## src/rtl/dvs_ravens_pkg.sv

```systemverilog
// Shared types and constants for the DVS / RAVENS front end.
// Event bundle, receiver states and the timebase constants.
package dvs_ravens_pkg;

  localparam int DVS_AER_BITS      = 10;
  localparam int DVS_X_ADDR_BITS   = 9;
  localparam int DVS_Y_ADDR_BITS   = 9;
  localparam int TIMESTAMP_US_BITS = 32;
  localparam int CLK_PERIOD_NS     = 10;
  localparam int DVS_Y_SETUP_NS    = 50;
  localparam int US_CYCLES         = 1000 / CLK_PERIOD_NS;

  typedef struct packed {
    logic [DVS_X_ADDR_BITS-1:0]   x;
    logic [DVS_Y_ADDR_BITS-1:0]   y;
    logic                         polarity;
    logic [TIMESTAMP_US_BITS-1:0] timestamp;
  } aer_event_t;

  typedef enum logic [1:0] {
    IDLE,
    Y_SETUP,
    X_CAP,
    ACK_HI
  } aer_rx_state_t;

  function automatic int ceil_div(input int a, input int b);
    return (a + b - 1) / b;
  endfunction

endpackage

```

## src/rtl/dvs_event_fifo.sv

```systemverilog
// Show-ahead synchronous FIFO for rebuilt DVS events.
// Head is visible while non-empty; head reads as zero when empty.
module dvs_event_fifo
  import dvs_ravens_pkg::*;
#(
  parameter int  DEPTH = 4,
  parameter type T     = aer_event_t
) (
  input  logic                   clk,
  input  logic                   rst_n,
  input  logic                   push_i,
  input  T                       data_i,
  input  logic                   pop_i,
  output T                       data_o,
  output logic                   full_o,
  output logic                   empty_o,
  output logic [$clog2(DEPTH):0] count_o
);

  localparam int AW = $clog2(DEPTH);
  localparam int CW = AW + 1;

  T               mem_q [DEPTH];
  logic [AW-1:0]  wr_q;
  logic [AW-1:0]  rd_q;
  logic [CW-1:0]  cnt_q;
  logic [CW-1:0]  cnt_d;
  logic           push_ok;
  logic           pop_ok;

  assign full_o  = (cnt_q == CW'(DEPTH));
  assign empty_o = (cnt_q == '0);
  assign count_o = cnt_q;
  assign push_ok = push_i && !full_o;
  assign pop_ok  = pop_i && !empty_o;
  assign data_o  = empty_o ? '0 : mem_q[rd_q];

  // Occupancy next-state from the accepted push/pop pair.
  always_comb begin
    cnt_d = cnt_q;
    unique case (1'b1)
      push_ok && !pop_ok: cnt_d = cnt_q + CW'(1);
      pop_ok && !push_ok: cnt_d = cnt_q - CW'(1);
      default:            cnt_d = cnt_q;
    endcase
  end

  // Storage write; contents are don't-care until counted.
  always_ff @(posedge clk) begin
    if (push_ok) mem_q[wr_q] <= data_i;
  end

  // Pointers and occupancy; reset empties the queue.
  always_ff @(posedge clk) begin
    if (!rst_n) begin
      wr_q  <= '0;
      rd_q  <= '0;
      cnt_q <= '0;
    end else begin
      if (push_ok) wr_q <= wr_q + AW'(1);
      if (pop_ok)  rd_q <= rd_q + AW'(1);
      cnt_q <= cnt_d;
    end
  end

endmodule

```

## src/rtl/dvs_aer_stream_receiver.sv

```systemverilog
// DVS AER receiver: 4-phase handshake, Y setup, µs timestamps,
// and event FIFO with valid/ready output and overflow policy.
module dvs_aer_stream_receiver
  import dvs_ravens_pkg::*;
#(
  parameter int AER_BITS      = DVS_AER_BITS,
  parameter int X_BITS        = DVS_X_ADDR_BITS,
  parameter int Y_BITS        = DVS_Y_ADDR_BITS,
  parameter int TS_BITS       = TIMESTAMP_US_BITS,
  parameter int CLK_PERIOD_NS = dvs_ravens_pkg::CLK_PERIOD_NS,
  parameter int Y_SETUP_NS    = DVS_Y_SETUP_NS,
  parameter int FIFO_DEPTH    = 4,
  parameter bit DROP_ON_FULL  = 1'b1
) (
  input  logic                clk,
  input  logic                rst_n,
  input  logic [AER_BITS-1:0] aer,
  input  logic                xsel,
  input  logic                req,
  output logic                ack,
  output logic [X_BITS-1:0]   event_x,
  output logic [Y_BITS-1:0]   event_y,
  output logic [TS_BITS-1:0]  event_timestamp,
  output logic                event_polarity,
  output logic                event_valid,
  input  logic                event_ready,
  output logic                overflow,
  output logic                proto_err,
  output logic [15:0]         drop_count
);

  localparam int US_CYC = 1000 / CLK_PERIOD_NS;
  localparam int Y_CYC  = ceil_div(Y_SETUP_NS, CLK_PERIOD_NS);

  typedef struct packed {
    logic [X_BITS-1:0]  x;
    logic [Y_BITS-1:0]  y;
    logic               polarity;
    logic [TS_BITS-1:0] timestamp;
  } ev_t;

  aer_rx_state_t        state_q;
  logic                 req_m_q;
  logic                 req_s_q;
  logic                 ack_q;
  logic [15:0]          cnt_q;
  logic [Y_BITS-1:0]    row_y_q;
  logic                 row_valid_q;
  logic                 y_stamped_q;
  logic [TS_BITS-1:0]   ts_pend_q;
  logic                 ovf_q;
  logic                 perr_q;
  logic [15:0]          drop_q;
  logic [15:0]          pre_q;
  logic [15:0]          pre_d;
  logic [TS_BITS-1:0]   ts_q;
  logic [TS_BITS-1:0]   ts_d;

  ev_t                  push_ev;
  ev_t                  head_ev;
  logic                 push;
  logic                 fifo_full;
  logic                 fifo_empty;
  logic [$clog2(FIFO_DEPTH):0] unused_cnt;

  assign push = (state_q == X_CAP) && row_valid_q && !fifo_full;

  assign push_ev.x         = aer[X_BITS:1];
  assign push_ev.y         = row_y_q;
  assign push_ev.polarity  = aer[0];
  assign push_ev.timestamp = ts_pend_q;

  dvs_event_fifo #(
    .DEPTH (FIFO_DEPTH),
    .T     (ev_t)
  ) u_fifo (
    .clk     (clk),
    .rst_n   (rst_n),
    .push_i  (push),
    .data_i  (push_ev),
    .pop_i   (event_ready),
    .data_o  (head_ev),
    .full_o  (fifo_full),
    .empty_o (fifo_empty),
    .count_o (unused_cnt)
  );

  assign ack             = ack_q;
  assign overflow        = ovf_q;
  assign proto_err       = perr_q;
  assign drop_count      = drop_q;
  assign event_valid     = !fifo_empty;
  assign event_x         = head_ev.x;
  assign event_y         = head_ev.y;
  assign event_polarity  = head_ev.polarity;
  assign event_timestamp = head_ev.timestamp;

  // Microsecond prescaler and wrapping timestamp next-state.
  always_comb begin
    pre_d = pre_q + 16'd1;
    ts_d  = ts_q;
    if (pre_q == 16'(US_CYC - 1)) begin
      pre_d = '0;
      ts_d  = ts_q + TS_BITS'(1);
    end
  end

  // Timebase registers.
  always_ff @(posedge clk) begin
    if (!rst_n) begin
      pre_q <= '0;
      ts_q  <= '0;
    end else begin
      pre_q <= pre_d;
      ts_q  <= ts_d;
    end
  end

  // Two-flop synchronizer for the camera request.
  always_ff @(posedge clk) begin
    if (!rst_n) begin
      req_m_q <= 1'b0;
      req_s_q <= 1'b0;
    end else begin
      req_m_q <= req;
      req_s_q <= req_m_q;
    end
  end

  // Handshake FSM with registered ack and sticky status.
  always_ff @(posedge clk) begin
    if (!rst_n) begin
      state_q     <= IDLE;
      ack_q       <= 1'b0;
      cnt_q       <= '0;
      row_y_q     <= '0;
      row_valid_q <= 1'b0;
      y_stamped_q <= 1'b0;
      ts_pend_q   <= '0;
      ovf_q       <= 1'b0;
      perr_q      <= 1'b0;
      drop_q      <= '0;
    end else begin
      unique case (state_q)
        IDLE: begin
          ack_q <= 1'b0;
          if (req_s_q && !xsel) begin
            state_q     <= Y_SETUP;
            cnt_q       <= 16'(Y_CYC);
            ts_pend_q   <= ts_q;
            y_stamped_q <= 1'b1;
          end else if (req_s_q) begin
            state_q <= X_CAP;
            if (!y_stamped_q) ts_pend_q <= ts_q;
          end
        end
        Y_SETUP: begin
          if (cnt_q <= 16'd1) begin
            row_y_q     <= aer[Y_BITS-1:0];
            row_valid_q <= 1'b1;
            ack_q       <= 1'b1;
            state_q     <= ACK_HI;
          end else begin
            cnt_q <= cnt_q - 16'd1;
          end
        end
        X_CAP: begin
          if (!row_valid_q) begin
            perr_q      <= 1'b1;
            ack_q       <= 1'b1;
            y_stamped_q <= 1'b0;
            state_q     <= ACK_HI;
          end else if (!fifo_full) begin
            ack_q       <= 1'b1;
            y_stamped_q <= 1'b0;
            state_q     <= ACK_HI;
          end else if (DROP_ON_FULL) begin
            ovf_q       <= 1'b1;
            if (drop_q != 16'hFFFF) drop_q <= drop_q + 16'd1;
            ack_q       <= 1'b1;
            y_stamped_q <= 1'b0;
            state_q     <= ACK_HI;
          end else begin
            ack_q <= 1'b0;
          end
        end
        ACK_HI: begin
          if (!req_s_q) begin
            ack_q   <= 1'b0;
            state_q <= IDLE;
          end
        end
        default: state_q <= IDLE;
      endcase
    end
  end

endmodule

```

## config.mk

```make
export PLATFORM = asap7
export DESIGN_NAME = dvs_aer_stream_receiver
export DESIGN_NICKNAME = d
export VERILOG_FILES = /design/src/rtl/dvs_ravens_pkg.sv /design/src/rtl/dvs_event_fifo.sv /design/src/rtl/dvs_aer_stream_receiver.sv
export SDC_FILE = /design/constraint.sdc
export NUM_CORES = 1
export LEC_CHECK = 0
export BUFFER_PORTS_ARGS = -buffer_cell BUFx2_ASAP7_75t_R
export CORE_UTILIZATION = 35
export CORNER = BC
export DETAILED_ROUTE_END_ITERATION = 6
export GPL_ROUTABILITY_DRIVEN = 1
export PLACE_DENSITY = 0.6
export SETUP_SLACK_MARGIN = 10.0
export SYNTH_ARGS = -nofsm -noshare
export SYNTH_HDL_FRONTEND = slang
export SYNTH_SLANG_ARGS = --single-unit
```

## constraint.sdc

```tcl
# times in ps, capacitances in fF
create_clock -name clk -period 190 [get_ports clk]
set_input_delay 19 -clock clk [delete_from_list [all_inputs] [get_ports clk]]
set_output_delay 19 -clock clk [all_outputs]
set_load 0.5 [all_outputs]
```

==> run metrics, run 1 <==
run status finished with violations; failing checks setup timing; hold path depth 5; total core area 662.1 um2; maximum VDD drop 12.67 mV; Leak 251.6 nW; P_sw 2.860 mW; post-route minimum period 258.4 ps; post-synthesis compound-gate area fraction 0.2386; register share of total power 0.406; DRC viols 0; final core occ 0.4467; Worst-Margin Slew 81.25 ps; TritonRoute pass-1 iters 4; R2R depth 9; Initial Util 0.3534; number of global-route vias before repair 15.60k; Top FF cell, synth DFFHQNx1; Fin Hold WS 5.714 ps; post-synthesis async set-or-reset flop share 0; highest-count cells in the layout ignoring fill and taps DFFHQNx1 (339), NAND2x1 (236), OA21x2 (184); Worst Clk Skew 8.312 ps; Relative slew margins 0.7461; Area after DPL 262.1 um2; final instance area 295.7 um2; Root Buffer BUFx8; # rows 95; achievable clock frequency 3.869 GHz; Startpoint Class register; via count 16.92k; PD cells 31400 mW/mm2; number of routed nets with antenna violations 0; synth unique cells 30; Hold Path End u_fifo.count_o[0]$_SDFFE_PN0P_; routed wl M4 354 um; total congestion overflow 0; crit path kind register to output port; RD Place Congestion 0.5577; cell area after synthesis 234.0 um2; post-route worst setup slack -68.43 ps; Slew Viols, Final 0; layout cell share with drive strength beyond 1 0.4991; Avg Cell Area, Syn 0.1293 um2; total CTS buffers 21; Worst Path Max Fanout 33; M3 Wirelength 2.623 mm; commonest non-fill, non-tap cell in the layout DFFHQNx1; CP Data Required Time 171 ps; kind of end point of the critical path output port; Worst-Skew Late Latency 70 ps; XOR/XNOR share of the synthesized area 0.008225; htree depth 1; synthesis warning total 1; register bit total from synthesis 343; post-DP HPWL 3.341 mm; hold path startpoint event_ready; R2R Setup Slk -23 ps; Top Ports 86; RSZ-0062 raised after global routing true; FILL cells 3093; Via density 7.063; Max Root-Sink Buffers 3; final setup fails 334; reg2reg end row_y_q[7]$_SDFFE_PN0P_; Final nets 2160; Worst-path clk slew 15 ps; clk sinks 343; max_cap viols 0; Area growth syn-to-layout 26.38%; DR WL/cell 2.207 um; Seq/Total Area, Yosys 0.4274; Die ar. 776.0 um2; fin crit share 1.360; final count of hold timing violations 0; clock share of power 0.230; number of diodes 0; die extent in x 27.86 um; Comb pwr share 0.364; internal power 6.426 mW; main combinational cell family by area after synthesis simple AND/OR/NAND/NOR gates; Synth Instances 1810; pin count of the biggest net entering global routing 48; CTS tree done; GRT Util Overall 0.07953; Switching Fraction 0.3080; Die H 27.86 um; # port buffers 85; Worst R2R Start state_q[1]$_SDFFE_PN0P_; Iteration-0 DRC Markers 306; Post-Syn Nets 1825; Adder-Cell Fraction of Synth Area 0; critical path arrival 239 ps; simple-gate share of the synthesized area 0.2521; final wirelength 5.287 mm; Hold WC Path Type primary input to register; DRT M2 WL 2.212 mm; first-pass GRT wire length 8.095 mm
==> power by group through the flow <==
stage	registers, mW	clock network, mW	logic (mW)
after floorplan	3.84	0	2.27
after global placement	3.85	0	2.96
after detailed placement	3.85	0	2.98
after CTS	3.76	2.16	3.13
after global routing	3.79	2.24	3.51
final	3.77	2.14	3.38
==> cell type report <==
class / instances / area, um2 / area share
inverter: 178 / 7.902 / 0.02672
sequential: 343 / 100.1 / 0.3385
timing repair buffer: 430 / 49.16 / 0.1662
multi-input combinational: 1171 / 123.3 / 0.4170
tap: 238 / 6.940 / 0.02347
clock buffer: 28 / 7.334 / 0.02480
clock inverter: 8 / 0.9623 / 0.003254
==> routing by layer <==
metal	GRT usage	part of all wire
M2	0.1959	0.42
M4	0.01105	0.067
M7	0	0
M6	0	0
M5	0.01127	0.018
M3	0.1663	0.50
==> worst max path at each step <==
| stage | end | slack (ps) | depth (start not counted) | start |
|---|---|---|---|---|
| after global placement | ts_q[31]$_SDFFE_PN0P_ | -16 | 7 | pre_q[6]$_SDFF_PP0_ |
| after floorplan | ts_q[25]$_SDFFE_PN0P_ | -24 | 7 | pre_q[5]$_SDFF_PP0_ |
| final | event_timestamp[21] | -68 | 5 | register |
| after CTS | event_timestamp[4] | -62 | 6 | register |
| after global routing | event_timestamp[21] | -73 | 5 | register |
| after detailed placement | ts_q[25]$_SDFFE_PN0P_ | -18 | 5 | pre_q[6]$_SDFF_PP0_ |
==> registers in the layout (all words and copies together) (netlist names), 2 cells and up, named ones only <==
signal          count
u_fifo.mem_q      204
ts_pend_q          32
ts_q               32
cnt_q              16
drop_count         16
pre_q              16
row_y_q             9
u_fifo.count_o      3
state_q             2
u_fifo.rd_q         2
u_fifo.wr_q         2
==> synth_stat cells (3+ instances only) <==
master / count / area share
XOR2x2: 3 / 0.0021
OR2x2: 41 / 0.015
OA21x2: 184 / 0.080
BUFx2: 104 / 0.032
AND4x1: 20 / 0.0087
AND2x2: 119 / 0.044
BUFx3: 16 / 0.0060
NAND2x1: 281 / 0.11
DFFHQNx1: 343 / 0.43
AO21x1: 29 / 0.011
OR5x1: 13 / 0.0065
BUFx6f: 3 / 0.0019
AOI21x1: 99 / 0.049
INVx1: 177 / 0.033
OAI21x1: 21 / 0.010
NAND3x1: 3 / 0.0021
NOR3x1: 5 / 0.0034
NOR2x1: 23 / 0.0086
XNOR2x2: 9 / 0.0062
OR4x1: 29 / 0.013
AND5x1: 12 / 0.0060
AO31x2: 5 / 0.0050
OA211x2: 162 / 0.081
OR3x1: 56 / 0.021
AND3x1: 48 / 0.018
==> cells by family after synthesis <==
group,Yosys count
AND/OR/NAND/NOR,651
flip-flops,343
XOR/XNOR,12
AO/OA/AOI/OAI,503
buffers and inverters,301
==> repair_timing <==
| item | in CTS | in global routing |
|---|---|---|
| cloned | 29 | 16 |
| resized for setup | 126 | 98 |
| setup endpoints to repair | 372 | 380 |
| hold buffers | 38 | 0 |
| pin swaps | 63 | 32 |
| setup buffers | 40 | 21 |
| hold endpoints to repair | 71 | 0 |
==> worst max-delay path: stages, from the launching register on <==
cell      delay (ps)
DFFHQNx1          42
INVx2             11
BUFx10            20
OA211x2           45
OA21x2            18
BUFx2             13
==> per-stage QoR <==
step	power [mW]	cells	TNS (ps)	setup slack, ps
after global routing	9.541	2396	-8350	-73.01
after global placement	6.805	2220	-1833	-16.42
after CTS	9.054	2363	-4965	-62.08
after detailed placement	6.830	2220	-2085	-17.90
final	9.287	2396	-6202	-68.43
after floorplan	6.109	1810	-619.4	-23.71
Note: power is estimated with default switching activity, not from simulation.
==> run 2, diff against run 1 <==
==> constraint.sdc (replaced) <==
# times in ps, capacitances in fF
create_clock -name clk -period 215 [get_ports clk]
set_input_delay 21.5 -clock clk [delete_from_list [all_inputs] [get_ports clk]]
set_output_delay 21.5 -clock clk [all_outputs]
set_load 0.5 [all_outputs]
==> run metrics, run 2 (synthesis gave the netlist of run 1 again) <==
run status finished with violations; failing checks setup timing; number of global-route vias before repair 14.82k; Largest Register u_fifo.mem_q; RSZ-0062 raised after global routing true; DRC viols 0; post-DP HPWL 3.220 mm; Worst-path clk slew 14 ps; CTS tree done; Slew Viols, Final 0; Root Buffer BUFx8; total CTS buffers 21; clk sinks 343; max incr delay on CP 54 ps; Via density 7.189; Worst-Margin Slew 77.45 ps; GRT Util Overall 0.07381; total power 7.908 mW; number of routed nets with antenna violations 0; Worst Path Max Fanout 22; total core area 662.1 um2; # port buffers 85; Slowest-stage cell, CP DFFHQNx3; final wirelength 4.874 mm; PD cells 29060 mW/mm2; layout cell share with drive strength beyond 1 0.4371; post-route minimum period 265.8 ps; Area after DPL 251.5 um2; TritonRoute pass-1 iters 4; via count 16.22k; pin count of the biggest net entering global routing 52; fin crit share 1.236; Hold WC Path Type primary input to register; Initial Util 0.3534; Worst Clk Skew 7.771 ps; total congestion overflow 0; Top Ports 86; max reg flops 204; achievable clock frequency 3.763 GHz; Die ar. 776.0 um2; critical path arrival 244 ps; # rows 95; Top Registers u_fifo.mem_q: 204 flops, ts_pend_q: 32 flops, ts_q: 32 flops; crit path kind register to output port; commonest non-fill, non-tap cell in the layout DFFHQNx1; final core occ 0.4110; Worst-Skew Late Latency 72 ps; number of diodes 0; DR WL/cell 2.160 um; post-route worst setup slack -50.78 ps; WP buf/inv 3; final setup fails 51; Leak 214.7 nW; final count of hold timing violations 0; Final nets 2018; Max Root-Sink Buffers 3; Startpoint Class register; highest-count cells in the layout ignoring fill and taps DFFHQNx1 (340), NAND2x1 (277), OA21x2 (184); Fin Hold WS 3.523 ps; max_cap viols 0; Die H 27.86 um; Area growth syn-to-layout 16.29%; maximum VDD drop 13.36 mV; die extent in x 27.86 um; CP Data Required Time 194 ps; Relative slew margins 0.7580; delay-heaviest family, CP buffers and inverters; Iteration-0 DRC Markers 351; CP Cell Sequence BUFx6f, BUFx24, OA211x2, OA21x2, BUFx2; first-pass GRT wire length 7.580 mm; kind of end point of the critical path output port; RD Place Congestion 0.5467; htree depth 1; final instance area 272.1 um2
run 2: cell count changes in the layout (fill, tap and decap cells not counted), moves of 4 or more:
cell | previous run | this run
BUFx6f | 88 | 39
BUFx3 | 162 | 114
NAND2x1 | 236 | 277
NAND2x2 | 45 | 4
BUFx12f | 41 | 9
AND5x1 | 2 | 11
AND5x2 | 10 | 1
BUFx2 | 131 | 122
AND2x4 | 10 | 2
AND2x2 | 110 | 117
BUFx24 | 1 | 5
INVx5 | 4 | 0
run 2: what timing repair did:
item,4_1_cts,5_1_grt
pin swaps,17,20
hold buffers,41,0
endpoints found under the setup margin,99,196
cloned,9,6
setup buffers,9,13
gates resized for setup,40,38
hold endpoints to repair,76,0
run 2: area by class of cell:
cell class,count,area [um2]
clock buffer,33,8.952
clock inverter,5,0.8165
fill,3161,390.0
inverter,178,7.815
multi-input combinational,1168,118.2
sequential,343,100.1
tap,238,6.940
timing repair buffer,291,29.34
run 2: worst paths after layout:
| path | from | endpoint | slack (ps) | cells after the start |
|---|---|---|---|---|
| setup / recovery | register | event_y[4] | -51 | 5 |
| setup reg to reg | pre_q[6]$_SDFF_PP0_ | ts_q[13]$_SDFFE_PN0P_ | 9 | 6 |
| hold / removal | event_ready | u_fifo.count_o[2]$_SDFFE_PN0P_ | 4 | 5 |
| hold reg to reg | req_m_q$_SDFF_PN0_ | req_s_q$_SDFF_PN0_ | 34 | 1 |
run 2: worst register-to-register path, stage by stage (launching register included):
cell and delay (ps):
DFFHQNx1 39, OR2x2 21, OR5x2 47, OR4x1 37, BUFx6f 18, OR4x1 26
AOI21x1 9
run 2: per-layer routing:
layer	wire length, um	global-route usage	vias up
M1	-	-	6489
M2	2152	0.1877	9053
M3	2321	0.1482	595
M4	309	0.01296	82
M5	90	0.009191	0
M6	0	0	0
M7	0	0	-
run 2: per-stage QoR:
step / TNS (ps) / worst slack [ps] / instances
2_1_floorplan: 0 / 1.150 / 1810
3_3_place_gp: -2.379 / -0.5586 / 2140
3_5_place_dp: -4.798 / -1.346 / 2140
4_1_cts: -2022 / -42.38 / 2237
5_1_grt: -2566 / -54.45 / 2256
6_report: -2182 / -50.78 / 2256
run 2: report_power, final:
group | leakage, nW | total, mW | switching (mW) | internal (mW)
Sequential | 53.9 | 3.31 | 0.329 | 2.98
Clock | 9.36 | 2.12 | 0.923 | 1.20
Combinational | 151 | 2.48 | 1.11 | 1.37
Total | 215 | 7.91 | 2.36 | 5.55
==> run 3, diff against run 2 <==
==> constraint.sdc (replaced) <==
# times in ps, capacitances in fF
create_clock -name clk -period 215 [get_ports clk]
set_input_delay 10.75 -clock clk [delete_from_list [all_inputs] [get_ports clk]]
set_output_delay 10.75 -clock clk [all_outputs]
set_load 0.5 [all_outputs]
==> run metrics, run 3 (synthesis gave the netlist of run 1 again) <==
PD cells 26930 mW/mm2; max incr delay on CP 55 ps; layout cell share with drive strength beyond 1 0.4559; M2 Resource Use GR 0.1887; CTS tree done; Top Registers u_fifo.mem_q: 204 flops, ts_pend_q: 32 flops, ts_q: 32 flops; kind of end point of the critical path output port; DRC viols 0; achievable clock frequency 3.866 GHz; CP Cell Sequence BUFx3, BUFx16f, NAND2x1, OA211x2, OA21x2, BUFx2; final core occ 0.4276; final count of hold timing violations 0; Max Root-Sink Buffers 3; TritonRoute pass-1 iters 4; Worst Path Max Fanout 29; total CTS buffers 20; Area growth syn-to-layout 20.98%; Inst Count DP 2126; highest-count cells in the layout ignoring fill and taps DFFHQNx1 (335), NAND2x1 (270), OA21x2 (184); RD Place Congestion 0.5652; GRT Util Overall 0.07448; total power 7.623 mW; M4 Resource Use GR 0.01236; post-route minimum period 258.7 ps; critical path arrival 248 ps; layer with the highest usage M2; commonest non-fill, non-tap cell in the layout DFFHQNx1; Root Buffer BUFx8; Leak 232.6 nW; total negative setup slack -1706 ps; crit path kind register to output port; number of global-route vias before repair 14.87k; Iteration-0 DRC Markers 293; RSZ-0062 raised after global routing true; # port buffers 85; failing checks setup timing; Top Ports 86; post-DP HPWL 3.188 mm; Worst-Margin Slew 69.72 ps; non-filler instance count after layout 2300; DR WL/cell 2.237 um; fin crit share 1.203; max reg flops 204; total core area 662.1 um2; final wirelength 5.146 mm; maximum VDD drop 10.85 mV; Slew Viols, Final 0; number of routed nets with antenna violations 0; max_cap viols 0; CP Data Required Time 204 ps; Fin Hold WS 7.006 ps; Via density 7.183; Worst Clk Skew 7.905 ps; pin count of the biggest net entering global routing 52; clk sinks 343; Worst-path clk slew 14 ps; Final nets 2063; # rows 95; total congestion overflow 0; die extent in x 27.86 um; post-route worst setup slack -43.70 ps; Hold WC Path Type primary input to register; via count 16.52k; Startpoint Class register; Relative slew margins 0.7821; Die H 27.86 um; number of diodes 0; Worst-Skew Late Latency 72 ps; htree depth 1; Initial Util 0.3534; WP buf/inv 3; Largest Register u_fifo.mem_q; Slowest-stage cell, CP DFFHQNx3; first-pass GRT wire length 7.639 mm; GR Util M3 0.1496; Die ar. 776.0 um2; final setup fails 60; delay-heaviest family, CP flip-flops; run status finished with violations
run 3: metrics by stage:
stage               setup slack [ps]  cell area, um2
floorplan                      1.150           234.1
global placement               3.410           250.2
detailed placement             1.660           250.2
CTS                           -35.71           268.7
global route                  -49.86           283.1
finish                        -43.70           283.1
run 3: worst register-to-register path: stages (launching register included):
cell	delay [ps]
DFFHQNx2	51
BUFx6f	18
AND2x4	16
NAND2x2	12
BUFx3	17
AND4x2	28
BUFx6f	18
BUFx12f	25
AND2x4	19
AOI21x1	6
run 3: layout make-up:
class                      count  area, um2
fill                        3173      379.0
multi-input combinational   1167      121.1
sequential                   343      100.2
timing repair buffer         338      38.13
clock buffer                  33      8.136
inverter                     178      7.829
tap                          238      6.940
clock inverter                 3     0.8456
run 3: where the power goes:
| part | internal [mW] | switching [mW] | total, mW | leakage, nW |
|---|---|---|---|---|
| Combinational | 1.24 | 1.07 | 2.31 | 170 |
| Sequential | 2.98 | 0.358 | 3.34 | 54.1 |
| Clock | 1.07 | 0.898 | 1.97 | 8.36 |
run 3: worst paths after layout:
| kind | start | end | slack [ps] | cells past startpoint |
|---|---|---|---|---|
| setup reg to reg | u_fifo.count_o[1]$_SDFFE_PN0P_ | u_fifo.mem_q[1][3]$_DFFE_PP_ | -2 | 9 |
| hold reg to reg | req_m_q$_SDFF_PN0_ | req_s_q$_SDFF_PN0_ | 33 | 1 |
| hold / removal | aer[3] | u_fifo.mem_q[0][44]$_DFFE_PP_ | 7 | 6 |
| setup / recovery | register | event_timestamp[25] | -44 | 6 |
run 3: per-layer routing:
| metal | share of wire | wire length [um] |
|---|---|---|
| M3 | 0.48 | 2491 |
| M4 | 0.066 | 338 |
| M7 | 0.0012 | 6 |
| M2 | 0.43 | 2212 |
| M5 | 0.019 | 96 |
| M6 | 0 | 0 |
run 3: timing repair:
action | CTS | global route
gates cloned | 10 | 22
hold endpoints to repair | 74 | 0
pin swaps | 13 | 39
setup buffers | 8 | 42
hold buffers | 57 | 0
gates resized for setup | 58 | 165
setup endpoints to repair | 149 | 230
